<file path="config.mk">
export PLATFORM = asap7
export DESIGN_NAME = mac_window
export DESIGN_NICKNAME = d
export VERILOG_FILES = /design/src/rtl/mac_pkg.sv /design/src/rtl/mac_window.sv
export SDC_FILE = /design/constraint.sdc
export NUM_CORES = 1
export LEC_CHECK = 0
export ABC_AREA = 1
export ABC_CLOCK_PERIOD_IN_PS = 2910
export BUFFER_PORTS_ARGS = -buffer_cell BUFx2_ASAP7_75t_R
export CAP_MARGIN = 20
export CORE_ASPECT_RATIO = 1.5
export CORE_MARGIN = 0.5
export CORE_UTILIZATION = 26
export CORNER = WC
export CTS_BUF_LIST = BUFx8_ASAP7_75t_R
export CTS_CLUSTER_DIAMETER = 10
export DETAILED_ROUTE_END_ITERATION = 6
export PLACE_DENSITY_LB_ADDON = 0.05
export SYNTH_ARGS = -nofsm -noshare
export SYNTH_HDL_FRONTEND = slang
export SYNTH_SLANG_ARGS = --single-unit
</file>
<file path="constraint.sdc">
# times in ps, capacitances in fF
create_clock -name clk -period 2910 [get_ports clk]
set_clock_uncertainty 5 [all_clocks]
set_input_delay 582 -clock clk [delete_from_list [all_inputs] [get_ports clk]]
set_output_delay 582 -clock clk [all_outputs]
set_load 10 [all_outputs]
</file>
<file path="src/rtl/mac_pkg.sv">
// Shared types and helpers for the windowed multiply-accumulate.
// Latency: n/a (package only).
// Backpressure: n/a (package only).
package mac_pkg;

    // Default widths; the top module takes its parameter defaults from here.
    localparam int DEF_IN_W   = 10;
    localparam int DEF_COEF_W = 4;
    localparam int DEF_ACC_W  = 16;
    localparam int DEF_PROD_W = DEF_IN_W + DEF_COEF_W;

    // Working width of the adder helper; any ACC_W and product width up to
    // this value are handled by masking at the requested accumulator width.
    localparam int SUM_MAX_W = 32;

    typedef enum logic {
        ACCUM = 1'b0,
        HOLD  = 1'b1
    } state_t;

    // Adds acc + prod at acc_w+1 bits. Returns {ovf, sum}, where sum is
    // either clamped to all-ones or wrapped to the low acc_w bits.
    function automatic logic [SUM_MAX_W:0] sat_add(
        input logic [SUM_MAX_W-1:0] acc,
        input logic [SUM_MAX_W-1:0] prod,
        input int                   acc_w,
        input bit                   saturate
    );
        logic [SUM_MAX_W:0] full;
        logic [SUM_MAX_W:0] mask;
        logic [SUM_MAX_W:0] sum;
        logic               ovf;
        full = {1'b0, acc} + {1'b0, prod};
        mask = ({{SUM_MAX_W{1'b0}}, 1'b1} << acc_w) - 1'b1;
        ovf  = (full > mask);
        if (!ovf)
            sum = full;
        else if (saturate)
            sum = mask;
        else
            sum = full & mask;
        return {ovf, sum[SUM_MAX_W-1:0]};
    endfunction

endpackage

</file>
<file path="src/rtl/mac_window.sv">
// Windowed MAC: sums WIN_LEN accepted in_num*coef products, presents the total.
// Latency: result valid the cycle after the last sample of a window is accepted.
// Backpressure: in_ready drops while a result is held until out_ready takes it.
//
// Ports:
//   clk, rst_n        clock, asynchronous active-low reset
//   clr               synchronous clear of the window in progress / held result
//   in_valid/in_ready sample handshake; in_num and coef captured on accept
//   out_valid/out_ready result handshake; out_sum total, out_ovf overflow seen
module mac_window
    import mac_pkg::*;
#(
    parameter int IN_W     = DEF_IN_W,
    parameter int COEF_W   = DEF_COEF_W,
    parameter int ACC_W    = DEF_ACC_W,
    parameter int WIN_LEN  = 10,
    parameter int SATURATE = 1
) (
    input  logic              clk,
    input  logic              rst_n,
    input  logic              clr,
    input  logic              in_valid,
    output logic              in_ready,
    input  logic [IN_W-1:0]   in_num,
    input  logic [COEF_W-1:0] coef,
    output logic              out_valid,
    input  logic              out_ready,
    output logic [ACC_W-1:0]  out_sum,
    output logic              out_ovf
);

    localparam int PROD_W = IN_W + COEF_W;
    localparam int CNT_W  = $clog2(WIN_LEN + 1);
    localparam logic [CNT_W-1:0] LAST_CNT = CNT_W'(WIN_LEN - 1);

    state_t               state;
    logic [ACC_W-1:0]     acc;
    logic [CNT_W-1:0]     cnt;
    logic                 flag;

    logic [PROD_W-1:0]    prod;
    logic [SUM_MAX_W:0]   add_r;
    logic [ACC_W-1:0]     acc_nxt;
    logic                 ovf_nxt;
    logic                 accept;
    logic                 unused_hi;

    assign accept  = in_valid && in_ready;
    assign prod    = PROD_W'(in_num) * PROD_W'(coef);
    assign add_r   = sat_add(SUM_MAX_W'(acc), SUM_MAX_W'(prod), ACC_W, SATURATE != 0);
    assign ovf_nxt = add_r[SUM_MAX_W];
    assign acc_nxt = add_r[ACC_W-1:0];
    // Bits above ACC_W are zero by construction of sat_add.
    assign unused_hi = ^add_r[SUM_MAX_W-1:ACC_W];

    // Once saturated, acc holds all-ones and any further add overflows again
    // (or adds zero), so the clamp persists for the rest of the window.
    always_ff @(posedge clk or negedge rst_n) begin
        if (!rst_n) begin
            state     <= ACCUM;
            acc       <= '0;
            cnt       <= '0;
            flag      <= 1'b0;
            in_ready  <= 1'b0;
            out_valid <= 1'b0;
            out_sum   <= '0;
            out_ovf   <= 1'b0;
        end else if (clr) begin
            // Any sample offered this cycle is dropped; out_sum left stale.
            state     <= ACCUM;
            acc       <= '0;
            cnt       <= '0;
            flag      <= 1'b0;
            in_ready  <= 1'b1;
            out_valid <= 1'b0;
            out_ovf   <= 1'b0;
        end else begin
            case (state)
                ACCUM: begin
                    in_ready <= 1'b1;
                    if (accept) begin
                        if (cnt == LAST_CNT) begin
                            out_sum   <= acc_nxt;
                            out_ovf   <= flag | ovf_nxt;
                            acc       <= '0;
                            cnt       <= '0;
                            flag      <= 1'b0;
                            in_ready  <= 1'b0;
                            out_valid <= 1'b1;
                            state     <= HOLD;
                        end else begin
                            acc  <= acc_nxt;
                            flag <= flag | ovf_nxt;
                            cnt  <= cnt + CNT_W'(1);
                        end
                    end
                end
                HOLD: begin
                    if (out_ready) begin
                        out_valid <= 1'b0;
                        in_ready  <= 1'b1;
                        state     <= ACCUM;
                    end
                end
                default: state <= ACCUM;
            endcase
        end
    end

endmodule

</file>
==> key figures, run 1 <==
Run status
  • Outcome: finished clean

Synthesis
  • Post-synth ARST share: 100%
  • Netlist Area Pre-Place: 55.3 um^2
  • Post-synth top cells: 94 x INVx1, 41 x DFFASRHQNx1, 41 x NAND2x1, 41 x NOR2x1, 38 x AOI21x1
  • Most common cell in the netlist: INVx1
  • #FFs+latches synth: 41
  • Post-synth top area share: 28.1%
  • Cells after Synth: 441
  • Leading area contributor after synthesis: DFFASRHQNx1
  • Synthesis warning total: 1
  • Main flop type after synthesis: DFFASRHQNx1
  • Synth unique cells: 33
  • Post-synthesis sequential area ratio: 28.1%
  • Top post-synthesis cells by area: DFFASRHQNx1 28%, FAx1 9.6%, AOI21x1 8.0%
  • Post-Syn Area per Cell: 0.126 um^2

Worst setup path
  • CP Class: primary input to register
  • CP endpoint kind: register
  • Critical Path Start Type: primary input
  • Worst Setup EP: out_sum[12]
  • Start point of the critical path: coef[3]
  • R2r endpoint: out_sum[12]
  • Reg2Reg Setup Slack: 2174 ps
  • R2R depth: 12
  • Worst EP arrival: 1438 ps
  • Launch point of the worst reg-to-reg path: acc[9]
  • Max FO, Critical Path: 17
  • Critical Path RT: 2939 ps

Floorplan
  • Core Rows: 66
  • Die Span Y: 18.9 um
  • I/O pin count: 38
  • Initial Util: 26.3%
  • Die footprint: 244 um^2
  • Core area: 211 um^2
  • Die width: 12.9 um

Clocking
  • Clock Pin Slew Worst Setup and Hold Paths: 24 ps
  • CTS tree: done
  • Clock Tree Root: BUFx8
  • Worst skew pair latency: 70 ps
  • Post-CTS setup buffers: 0
  • CTS resizes: 0
  • Num Clock Sinks: 41
  • H-Tree Depth: 2
  • CTS Hold Bufs: 0
  • Clock buffer depth: 2
  • CTS Buf Count: 5

Placed design
  • IO Port Bufs: 37
  • Final weighted congestion in routability-driven placement: 0.496
  • Placed insts: 641
  • Dpl hpwl: 887 um

Global route
  • GR Util M3: 12.3%
  • M4 GRT Util: 0.732%
  • First-pass GRT wire length: 1780 um
  • Vias in the first global route: 3545
  • Global-route total usage across every layer: 5.76%
  • Gr busiest metal: M2
  • Largest net degree at the start of global routing: 36
  • M2 Use GR: 13.1%
  • Gr ovfl total: 0

Power
  • Power after layout: 83.6 uW
  • Clock Power Share: 12.0%
  • Internal Dissipation: 41.7 uW
  • Sw frac: 49.4%
  • PwrDens: 1310 mW/mm^2
  • Reg power frac: 17.0%
  • Comb pwr share: 71.1%
  • Peak supply drop: 280 uV
  • P_leak: 0.606 uW
  • Switching Power: 41.3 uW

Route
  • DR pass1 iterations: 3
  • Number of routed nets with antenna violations: 0
  • DRT iter0 DRCs: 27
  • Drt drc: 0
  • Routed WL: 1050 um
  • Routed vias: 3443
  • Wire length per cell: 1.61 um
  • Vias per inst: 5.31

Finish
  • Antenna cells: 0
  • Non-Filler Instances: 649
  • P&R area growth vs syn: 15.4%
  • Ratio of cells with drive above 1 in the final layout: 25.5%
  • Fin nets: 561
  • Final Core Density: 30.3%

STA
  • Worst hold slack: 78.8 ps
  • Setup-failing EPs final: 0
  • Period utilisation layout: 48.4%
  • Max Slew Vio Count: 0
  • RSZ-0062 raised after global routing: no
  • Fin crit period: 1409 ps
  • Final hold vios: 0
  • Worst rel slew slack: 33.9%
  • Worst Max-Slew Pin Slew: 212 ps
  • Achievable Freq: 710 MHz
  • Setup TNS Final: 0 ps

Min path
  • Worst hold path class: register to register

Flow run
  • Max cap viols: 0
==> flip-flops by register name, indices dropped and copies added (netlist names) <==
register	cells
in_ready	1
out_ovf	1
flag	1
state	1
out_sum	16
cnt	4
out_valid	1
acc	16
==> per-stage QoR <==
step           instance area [um^2]  setup WS [ps]
6_report                       63.9           1501
5_1_grt                        63.9           1446
4_1_cts                        63.9           1491
3_5_place_dp                   62.7           1412
3_3_place_gp                   62.7           1428
2_1_floorplan                  57.1           1536
==> worst min-delay path by stage <==
stage,slack [ps],startpoint,cells after the start,endpoint
finish,79,out_ovf,1,out_ovf
global route,84,out_ovf,1,out_ovf
CTS,79,out_ovf,1,out_ovf
detailed placement,80,out_ovf,1,out_ovf
global placement,79,out_ovf,1,out_ovf
floorplan,74,out_ovf,1,out_ovf
==> layout by cell type, fill, tap and decap left out, types with 7 or more instances in the layout <==
cell type / instances
XOR2x2: 18
AND3x1: 7
TIEHIx1: 41
DFFASRHQNx1: 41
FAx1: 26
NOR2x2: 8
NOR2x1: 41
OAI21x1: 32
INVx1: 94
AOI21x1: 38
AND2x2: 34
XNOR2x2: 8
BUFx2: 41
NAND2x1: 41
==> power groups by stage <==
stage          registers, uW  logic, uW  clock network [uW]
2_1_floorplan           14.2       53.9                   0
5_1_grt                 14.3       63.4                10.8
3_5_place_dp            14.4       60.4                   0
6_report                14.2       59.4                10.0
3_3_place_gp            14.4       60.2                   0
4_1_cts                 14.2       60.4                10.4
==> critical path, stage by stage <==
cell     delay, ps
BUFx2           47
NAND2x1         41
FAx1           105
FAx1            83
INVx1           28
FAx1           119
XNOR2x2         88
NOR2x1          39
NAND3x1         23
OAI21x1         29
NAND2x1         23
AOI21x1         18
BUFx2          115
NOR2x1          66
AOI21x1         26
==> final cells by class <==
class	instances	area (um^2)
fill	1110	147
multi-input combinational	291	34.4
sequential	41	15.5
inverter	94	4.11
tap	132	3.85
timing repair buffer	42	3.08
tie	41	1.79
clock buffer	5	0.875
clock inverter	3	0.262
==> routing by layer <==
layer | share of wire [%] | wire [um] | vias up
M2 | 41 | 426 | 1963
M1 | - | - | 1386
M4 | 2.4 | 25 | 21
M3 | 54 | 568 | 73
M6 | 0 | 0 | 0
M5 | 2.5 | 26 | 0
M7 | 0 | 0 | -
==> cells by family after synthesis <==
family / share of synthesized area (%)
AOI/OAI and AO/OA: 18.0
xor gates and xnor gates: 7.85
adders and majority gates: 9.83
buffers and inverters: 9.77
DFF: 28.1
other: 0.0790
and+or+nand+nor: 26.3
Note: power is estimated with default switching activity, not from simulation.
==> inputs of run 2 (changes only) <==
ABC_CLOCK_PERIOD_IN_PS = 1321   (was 2910)
clock period = 1321 ps   (was 2910 ps; I/O delays follow)
==> run 2 against run 1 <==
Final area rose by 0.23%. Core utilization rose by 0.069 points. Via count fell by 0.44%. Clock-buffer cell count rose by 2. Clock power rose by 140%. Routed wire length fell by 2.0%. Sequential power rose by 120%. Critical endpoint is now out_sum[5].
==> key figures, run 2 (same netlist as run 1, synthesis figures left out) <==
Route
  • DRT iter0 DRCs: 60 (+120%)
  • WL M3: 556 um (-2.1%)
  • Detailed-routing wirelength on M2: 417 um (-2.1%)
  • Number of routed nets with antenna violations: 0 (unchanged)
  • DR pass1 iterations: 2 (-1)
  • Routed vias: 3428 (-0.44%)
  • Drt drc: 0 (unchanged)
  • Vias per inst: 5.28 (-0.44%)
  • M4 wire len: 24 um (-4.0%)
  • Wire length per cell: 1.58 um (-2.0%)
  • Routed WL: 1030 um (-2.0%)

Floorplan
  • Die footprint: 244 um^2 (unchanged)
  • Initial Util: 26.3% (unchanged)
  • I/O pin count: 38 (unchanged)
  • Die Span Y: 18.9 um (unchanged)
  • Die width: 12.9 um (unchanged)
  • Core area: 211 um^2 (unchanged)
  • Core Rows: 66 (unchanged)

STA
  • Achievable Freq: 920 MHz
  • Max Slew Vio Count: 0 (unchanged)
  • Fin crit period: 1086 ps
  • Final hold vios: 0 (unchanged)
  • Setup-failing EPs final: 0 (unchanged)
  • RSZ-0062 raised after global routing: no
  • Worst hold slack: 79.6 ps (+0.824 ps)
  • Worst rel slew slack: 20.7% (-13 points)
  • Fin worst setup slack: 235 ps (-1266 ps)
  • Worst Max-Slew Pin Slew: 254 ps (+42.0 ps)
  • Setup TNS Final: 0 ps (unchanged)
  • Period utilisation layout: 82.2%

Finish
  • Cell area after layout: 64.0 um^2 (+0.23%)
  • Ratio of cells with drive above 1 in the final layout: 25.5% (unchanged)
  • Commonest non-fill, non-tap cell in the layout: INVx1
  • Fin nets: 561 (unchanged)
  • Non-Filler Instances: 649 (unchanged)
  • Antenna cells: 0 (unchanged)
  • P&R area growth vs syn: 15.6%
  • Largest regs: acc (16), out_sum (16), cnt (4)

Placed design
  • Final weighted congestion in routability-driven placement: 0.494 (-0.30%)
  • DP Area: 62.7 um^2 (unchanged)
  • Dpl hpwl: 873 um (-1.5%)
  • Pre-CTS WS: 142 ps (-1270 ps)
  • IO Port Bufs: 37 (unchanged)
  • Placed insts: 641 (unchanged)

Run status
  • Outcome: finished clean

Worst setup path
  • Max FO, Critical Path: 12 (-5)
  • CP endpoint kind: register
  • Worst EP arrival: 1115 ps (-322 ps)
  • CP Class: primary input to register
  • Critical Path RT: 1350 ps (-1589 ps)
  • Critical Path Start Type: primary input

Clocking
  • CTS resizes: 0 (unchanged)
  • CTS tree: done
  • CTS Hold Bufs: 0 (unchanged)
  • Clock Tree Root: BUFx8
  • Worst skew pair latency: 69 ps (about the same)
  • H-Tree Depth: 2 (unchanged)
  • Clock buffer depth: 2 (unchanged)
  • Num Clock Sinks: 41 (unchanged)
  • CTS Buf Count: 5 (unchanged)
  • Post-CTS setup buffers: 0 (unchanged)
  • Clock Pin Slew Worst Setup and Hold Paths: 23 ps (-2 ps)

Global route
  • Vias in the first global route: 3426 (-3.4%)
  • Largest net degree at the start of global routing: 29 (-19%)
  • Global-route total usage across every layer: 5.55% (-0.21 points)
  • First-pass GRT wire length: 1710 um (-3.9%)
  • Gr ovfl total: 0 (unchanged)

Flow run
  • Max cap viols: 0 (unchanged)

Power
  • Peak supply drop: 569 uV (+100%)
  • PwrDens: 2890 mW/mm^2 (+120%)
  • P_leak: 0.610 uW (+0.51%)

Min path
  • Worst hold path class: register to register
run 2: cell count changes in the layout (fill, tap and decap cells not counted), sizes merged:
cell / change
INV: -2
BUF: +2
run 2: power by group:
group	switching (uW)	internal, uW	total, uW
Clock	10.1	14.2	24.4
Combinational	76.6	52.7	130
Sequential	2.98	28.1	31.1
Total	89.7	95.0	185
run 2: worst paths after layout:
path	startpoint	endpoint	slack, ps	depth (start not counted)
max in group asynchronous	rst_n	out_sum[0]	959	2
worst min register to register	out_ovf	out_ovf	80	1
worst max-delay path	coef[3]	out_sum[5]	235	15
worst max register to register	acc[9]	out_sum[5]	587	12
worst min-delay path	out_ovf	out_ovf	80	1
min in group asynchronous	rst_n	acc[13]	196	1
run 2: layout make-up:
cell class                 count  area, um^2
tie                           41        1.79
sequential                    41        15.5
fill                        1093         147
tap                          132        3.85
inverter                      94        4.11
clock inverter                 1      0.0583
multi-input combinational    291        34.4
clock buffer                   7        1.22
timing repair buffer          42        3.08
run 2: stage by stage:
stage / power, uW / util [%]
finish: 185 / 30.4
global placement: 163 / 29.8
global route: 195 / 30.4
CTS: 188 / 30.4
floorplan: 149 / -
detailed placement: 164 / 29.8
run 2: worst max-delay path, stage by stage:
cell	delay (ps)
BUFx2	46
NAND2x1	41
FAx1	105
FAx1	82
INVx1	28
FAx1	119
XNOR2x2	88
NOR2x1	38
NAND3x1	23
OAI21x1	29
NAND2x1	23
AOI21x1	64
BUFx3	90
NOR2x1	45
AOI21x1	22
run 2: routing by layer:
layer | track usage (%) | share of wire [%] | up-vias
M7 | 0 | 0 | -
M6 | 0 | 0 | 0
M5 | 1.73 | 2.5 | 0
M2 | 12.3 | 41 | 1957
M3 | 12.0 | 54 | 64
M4 | 0.732 | 2.3 | 21
M1 | - | - | 1386
==> inputs of run 3 (changes only) <==
ABC_CLOCK_PERIOD_IN_PS = 1120   (was 1321)
clock period = 1120 ps   (was 1321 ps; I/O delays follow)
==> run 3 against run 2 <==
Final cell count grew 0.15%. Combinational power grew 18%. Final area is the same. First-iteration DRC count grew 3.3%. Sequential power grew 18%. Flip-flop and latch count is the same. Die area is the same. Sequential share of layout area is the same. Via count grew 0.15%. Register-to-register slack lost 130 ps. Global-route usage grew 0.15 points.
==> key figures, run 3 (same netlist as run 1, synthesis figures left out) <==
Clocking
  • Clock Pin Slew Worst Setup and Hold Paths: 24 ps (+2 ps)
  • H-Tree Depth: 2 (unchanged)
  • Clock buffer depth: 2 (unchanged)
  • CTS Hold Bufs: 0 (unchanged)
  • Clock Tree Root: BUFx8
  • Num Clock Sinks: 41 (unchanged)
  • Worst skew pair latency: 69 ps (about the same)
  • CTS resizes: 0 (unchanged)
  • CTS Buf Count: 5 (unchanged)
  • Post-CTS setup buffers: 0 (unchanged)
  • CTS tree: done

Worst setup path
  • Crit-path max cell delay: 120 ps (about the same)
  • Launch point of the worst reg-to-reg path: acc[2]
  • Critical Path Start Type: primary input
  • CP endpoint kind: register
  • R2r endpoint: acc[12]
  • CP Class: primary input to register
  • Buffers & Inverters on Critical Path: 3 (unchanged)
  • Worst EP arrival: 1014 ps (-102 ps)
  • R2R depth: 11 (-1)
  • Worst Setup EP: acc[6]
  • Critical path depth: 15 (unchanged)
  • Max FO, Critical Path: 17 (+5)
  • Reg2Reg Setup Slack: 460 ps (-127 ps)
  • Worst path most repeated cell: FAx1
  • Slowest CP cell: FAx1
  • Critical Path RT: 1149 ps (-201 ps)
  • Start point of the critical path: coef[3]
  • CP top delay family: adder cells
  • Crit path cell chain: BUFx2 > NAND2x1 > FAx1 > FAx1 > INVx1 > FAx1 > XNOR2x2 > NOR2x1 > NAND3x1 > OAI21x1 > NAND2x1 > AOI21x1 > BUFx5 > NOR2x1 > OAI21x1

Floorplan
  • Core Rows: 66 (unchanged)
  • Core area: 211 um^2 (unchanged)
  • Initial Util: 26.3% (unchanged)
  • Die footprint: 244 um^2 (unchanged)
  • I/O pin count: 38 (unchanged)
  • Die width: 12.9 um (unchanged)
  • Die Span Y: 18.9 um (unchanged)

Power
  • Peak supply drop: 731 uV (+29%)
  • Internal Dissipation: 110 uW (+16%)
  • Comb pwr share: 70.9% (+0.8 points)
  • Switching Power: 106 uW (+19%)
  • PwrDens: 3400 mW/mm^2 (+17%)
  • P_leak: 0.611 uW (+0.23%)
  • Sw frac: 48.9% (+0.52 points)
  • Clock Power Share: 12.3% (-0.9 points)
  • Reg power frac: 16.9% (about the same)

Finish
  • Fill count: 1082 (-1.0%)
  • Cell area after layout: 64.0 um^2 (unchanged)
  • Register area: 15.5 um^2 (unchanged)
  • Ratio of cells with drive above 1 in the final layout: 25.5% (-0.049 points)
  • Antenna cells: 0 (unchanged)
  • Commonest non-fill, non-tap cell in the layout: INVx1
  • Area of the multi-input gates: 34.4 um^2 (unchanged)
  • P&R area growth vs syn: 15.6% (unchanged)
  • Fin nets: 562 (+0.18%)
  • Largest regs: acc (16), out_sum (16), cnt (4)

Global route
  • Gr ovfl total: 0 (unchanged)
  • GR Util M3: 12.2% (+0.20 points)
  • Global-route total usage across every layer: 5.70% (+0.15 points)
  • M4 GRT Util: 0.549% (-0.18 points)
  • Vias in the first global route: 3527 (+2.9%)
  • First-pass GRT wire length: 1760 um (+2.7%)
  • M2 Use GR: 13.1% (+0.81 points)
  • Gr busiest metal: M2
  • Largest net degree at the start of global routing: 36 (+24%)

Route
  • Vias per inst: 5.28 (about the same)
  • Routed vias: 3433 (+0.15%)
  • DR pass1 iterations: 3 (+1)
  • Number of routed nets with antenna violations: 0 (unchanged)
  • DRT iter0 DRCs: 62 (+3.3%)
  • Drt drc: 0 (unchanged)
  • Routed WL: 1040 um (+1.7%)
  • Wire length per cell: 1.60 um (+1.5%)

STA
  • Fin crit period: 985 ps
  • Worst Max-Slew Pin Slew: 226 ps (-27.4 ps)
  • Final hold vios: 0 (unchanged)
  • RSZ-0062 raised after global routing: no
  • Achievable Freq: 1020 MHz
  • Max Slew Vio Count: 0 (unchanged)
  • Setup TNS Final: 0 ps (unchanged)
  • Worst rel slew slack: 29.3% (+8.6 points)
  • Period utilisation layout: 87.9%
  • Fin worst setup slack: 135 ps (-99.6 ps)
  • Worst hold slack: 80.0 ps (+0.416 ps)
  • Setup-failing EPs final: 0 (unchanged)

Placed design
  • IO Port Bufs: 37 (unchanged)
  • Final weighted congestion in routability-driven placement: 0.500 (+1.2%)
  • Dpl hpwl: 877 um (+0.48%)
  • Pre-CTS WS: 50.1 ps (-91.8 ps)
  • DP Area: 62.8 um^2 (+0.19%)

Flow run
  • Max cap viols: 0 (unchanged)

Run status
  • Outcome: finished clean

Min path
  • Worst hold path class: register to register
==> run 3: changes by cell type in the layout (fill, tap and decap cells not counted), sizes merged <==
cell  delta
INV      +1
==> run 3: power by group through the flow <==
| stage | logic (uW) | clock network, uW | registers (uW) |
|---|---|---|---|
| 2_1_floorplan | 139 | 0 | 36.8 |
| 3_3_place_gp | 156 | 0 | 37.3 |
| 3_5_place_dp | 157 | 0 | 37.3 |
| 4_1_cts | 157 | 27.2 | 36.8 |
| 5_1_grt | 164 | 28.6 | 37.1 |
| 6_report | 154 | 26.6 | 36.7 |
==> run 3: stage by stage <==
step	instances	total power [uW]	util (%)
2_1_floorplan	481	176	-
3_5_place_dp	642	194	29.8
4_1_cts	650	221	30.4
3_3_place_gp	642	194	29.8
5_1_grt	650	230	30.4
6_report	650	217	30.4
==> run 3: layer usage <==
metal	wire length (um)	vias up	part of all wire, %
M7	0	-	0
M6	0	0	0
M5	23	0	2.2
M4	25	21	2.4
M3	567	77	54
M2	425	1947	41
M1	-	1388	-
==> run 3: worst min path at each step <==
stage / cells past startpoint / slack [ps] / endpoint / start
2_1_floorplan: 1 / 74 / out_ovf / out_ovf
3_3_place_gp: 1 / 79 / out_ovf / out_ovf
3_5_place_dp: 1 / 82 / out_ovf / out_ovf
4_1_cts: 1 / 82 / out_ovf / out_ovf
5_1_grt: 1 / 85 / out_ovf / out_ovf
6_report: 1 / 80 / out_ovf / out_ovf
==> run 3: worst reg2reg max path: stages (launching register included) <==
cell and delay [ps]:
DFFASRHQNx1 113, FAx1 135, AND2x2 57, FAx1 56, NOR3x1 50, OAI21x1 38, INVx1 22, AOI21x1 30
OAI21x1 22, XOR2x2 54, NOR2x1 22, OAI21x1 23
==> run 3: final cells by class <==
type | instances | area share (%)
clock buffers | 6 | 1.64
multi-input cells | 291 | 53.7
tie cells | 41 | 2.80
flip-flops and latches | 41 | 24.3
clock inverters | 2 | 0.182
inverters | 94 | 6.42
repair buffers | 43 | 4.99
well taps | 132 | 6.01
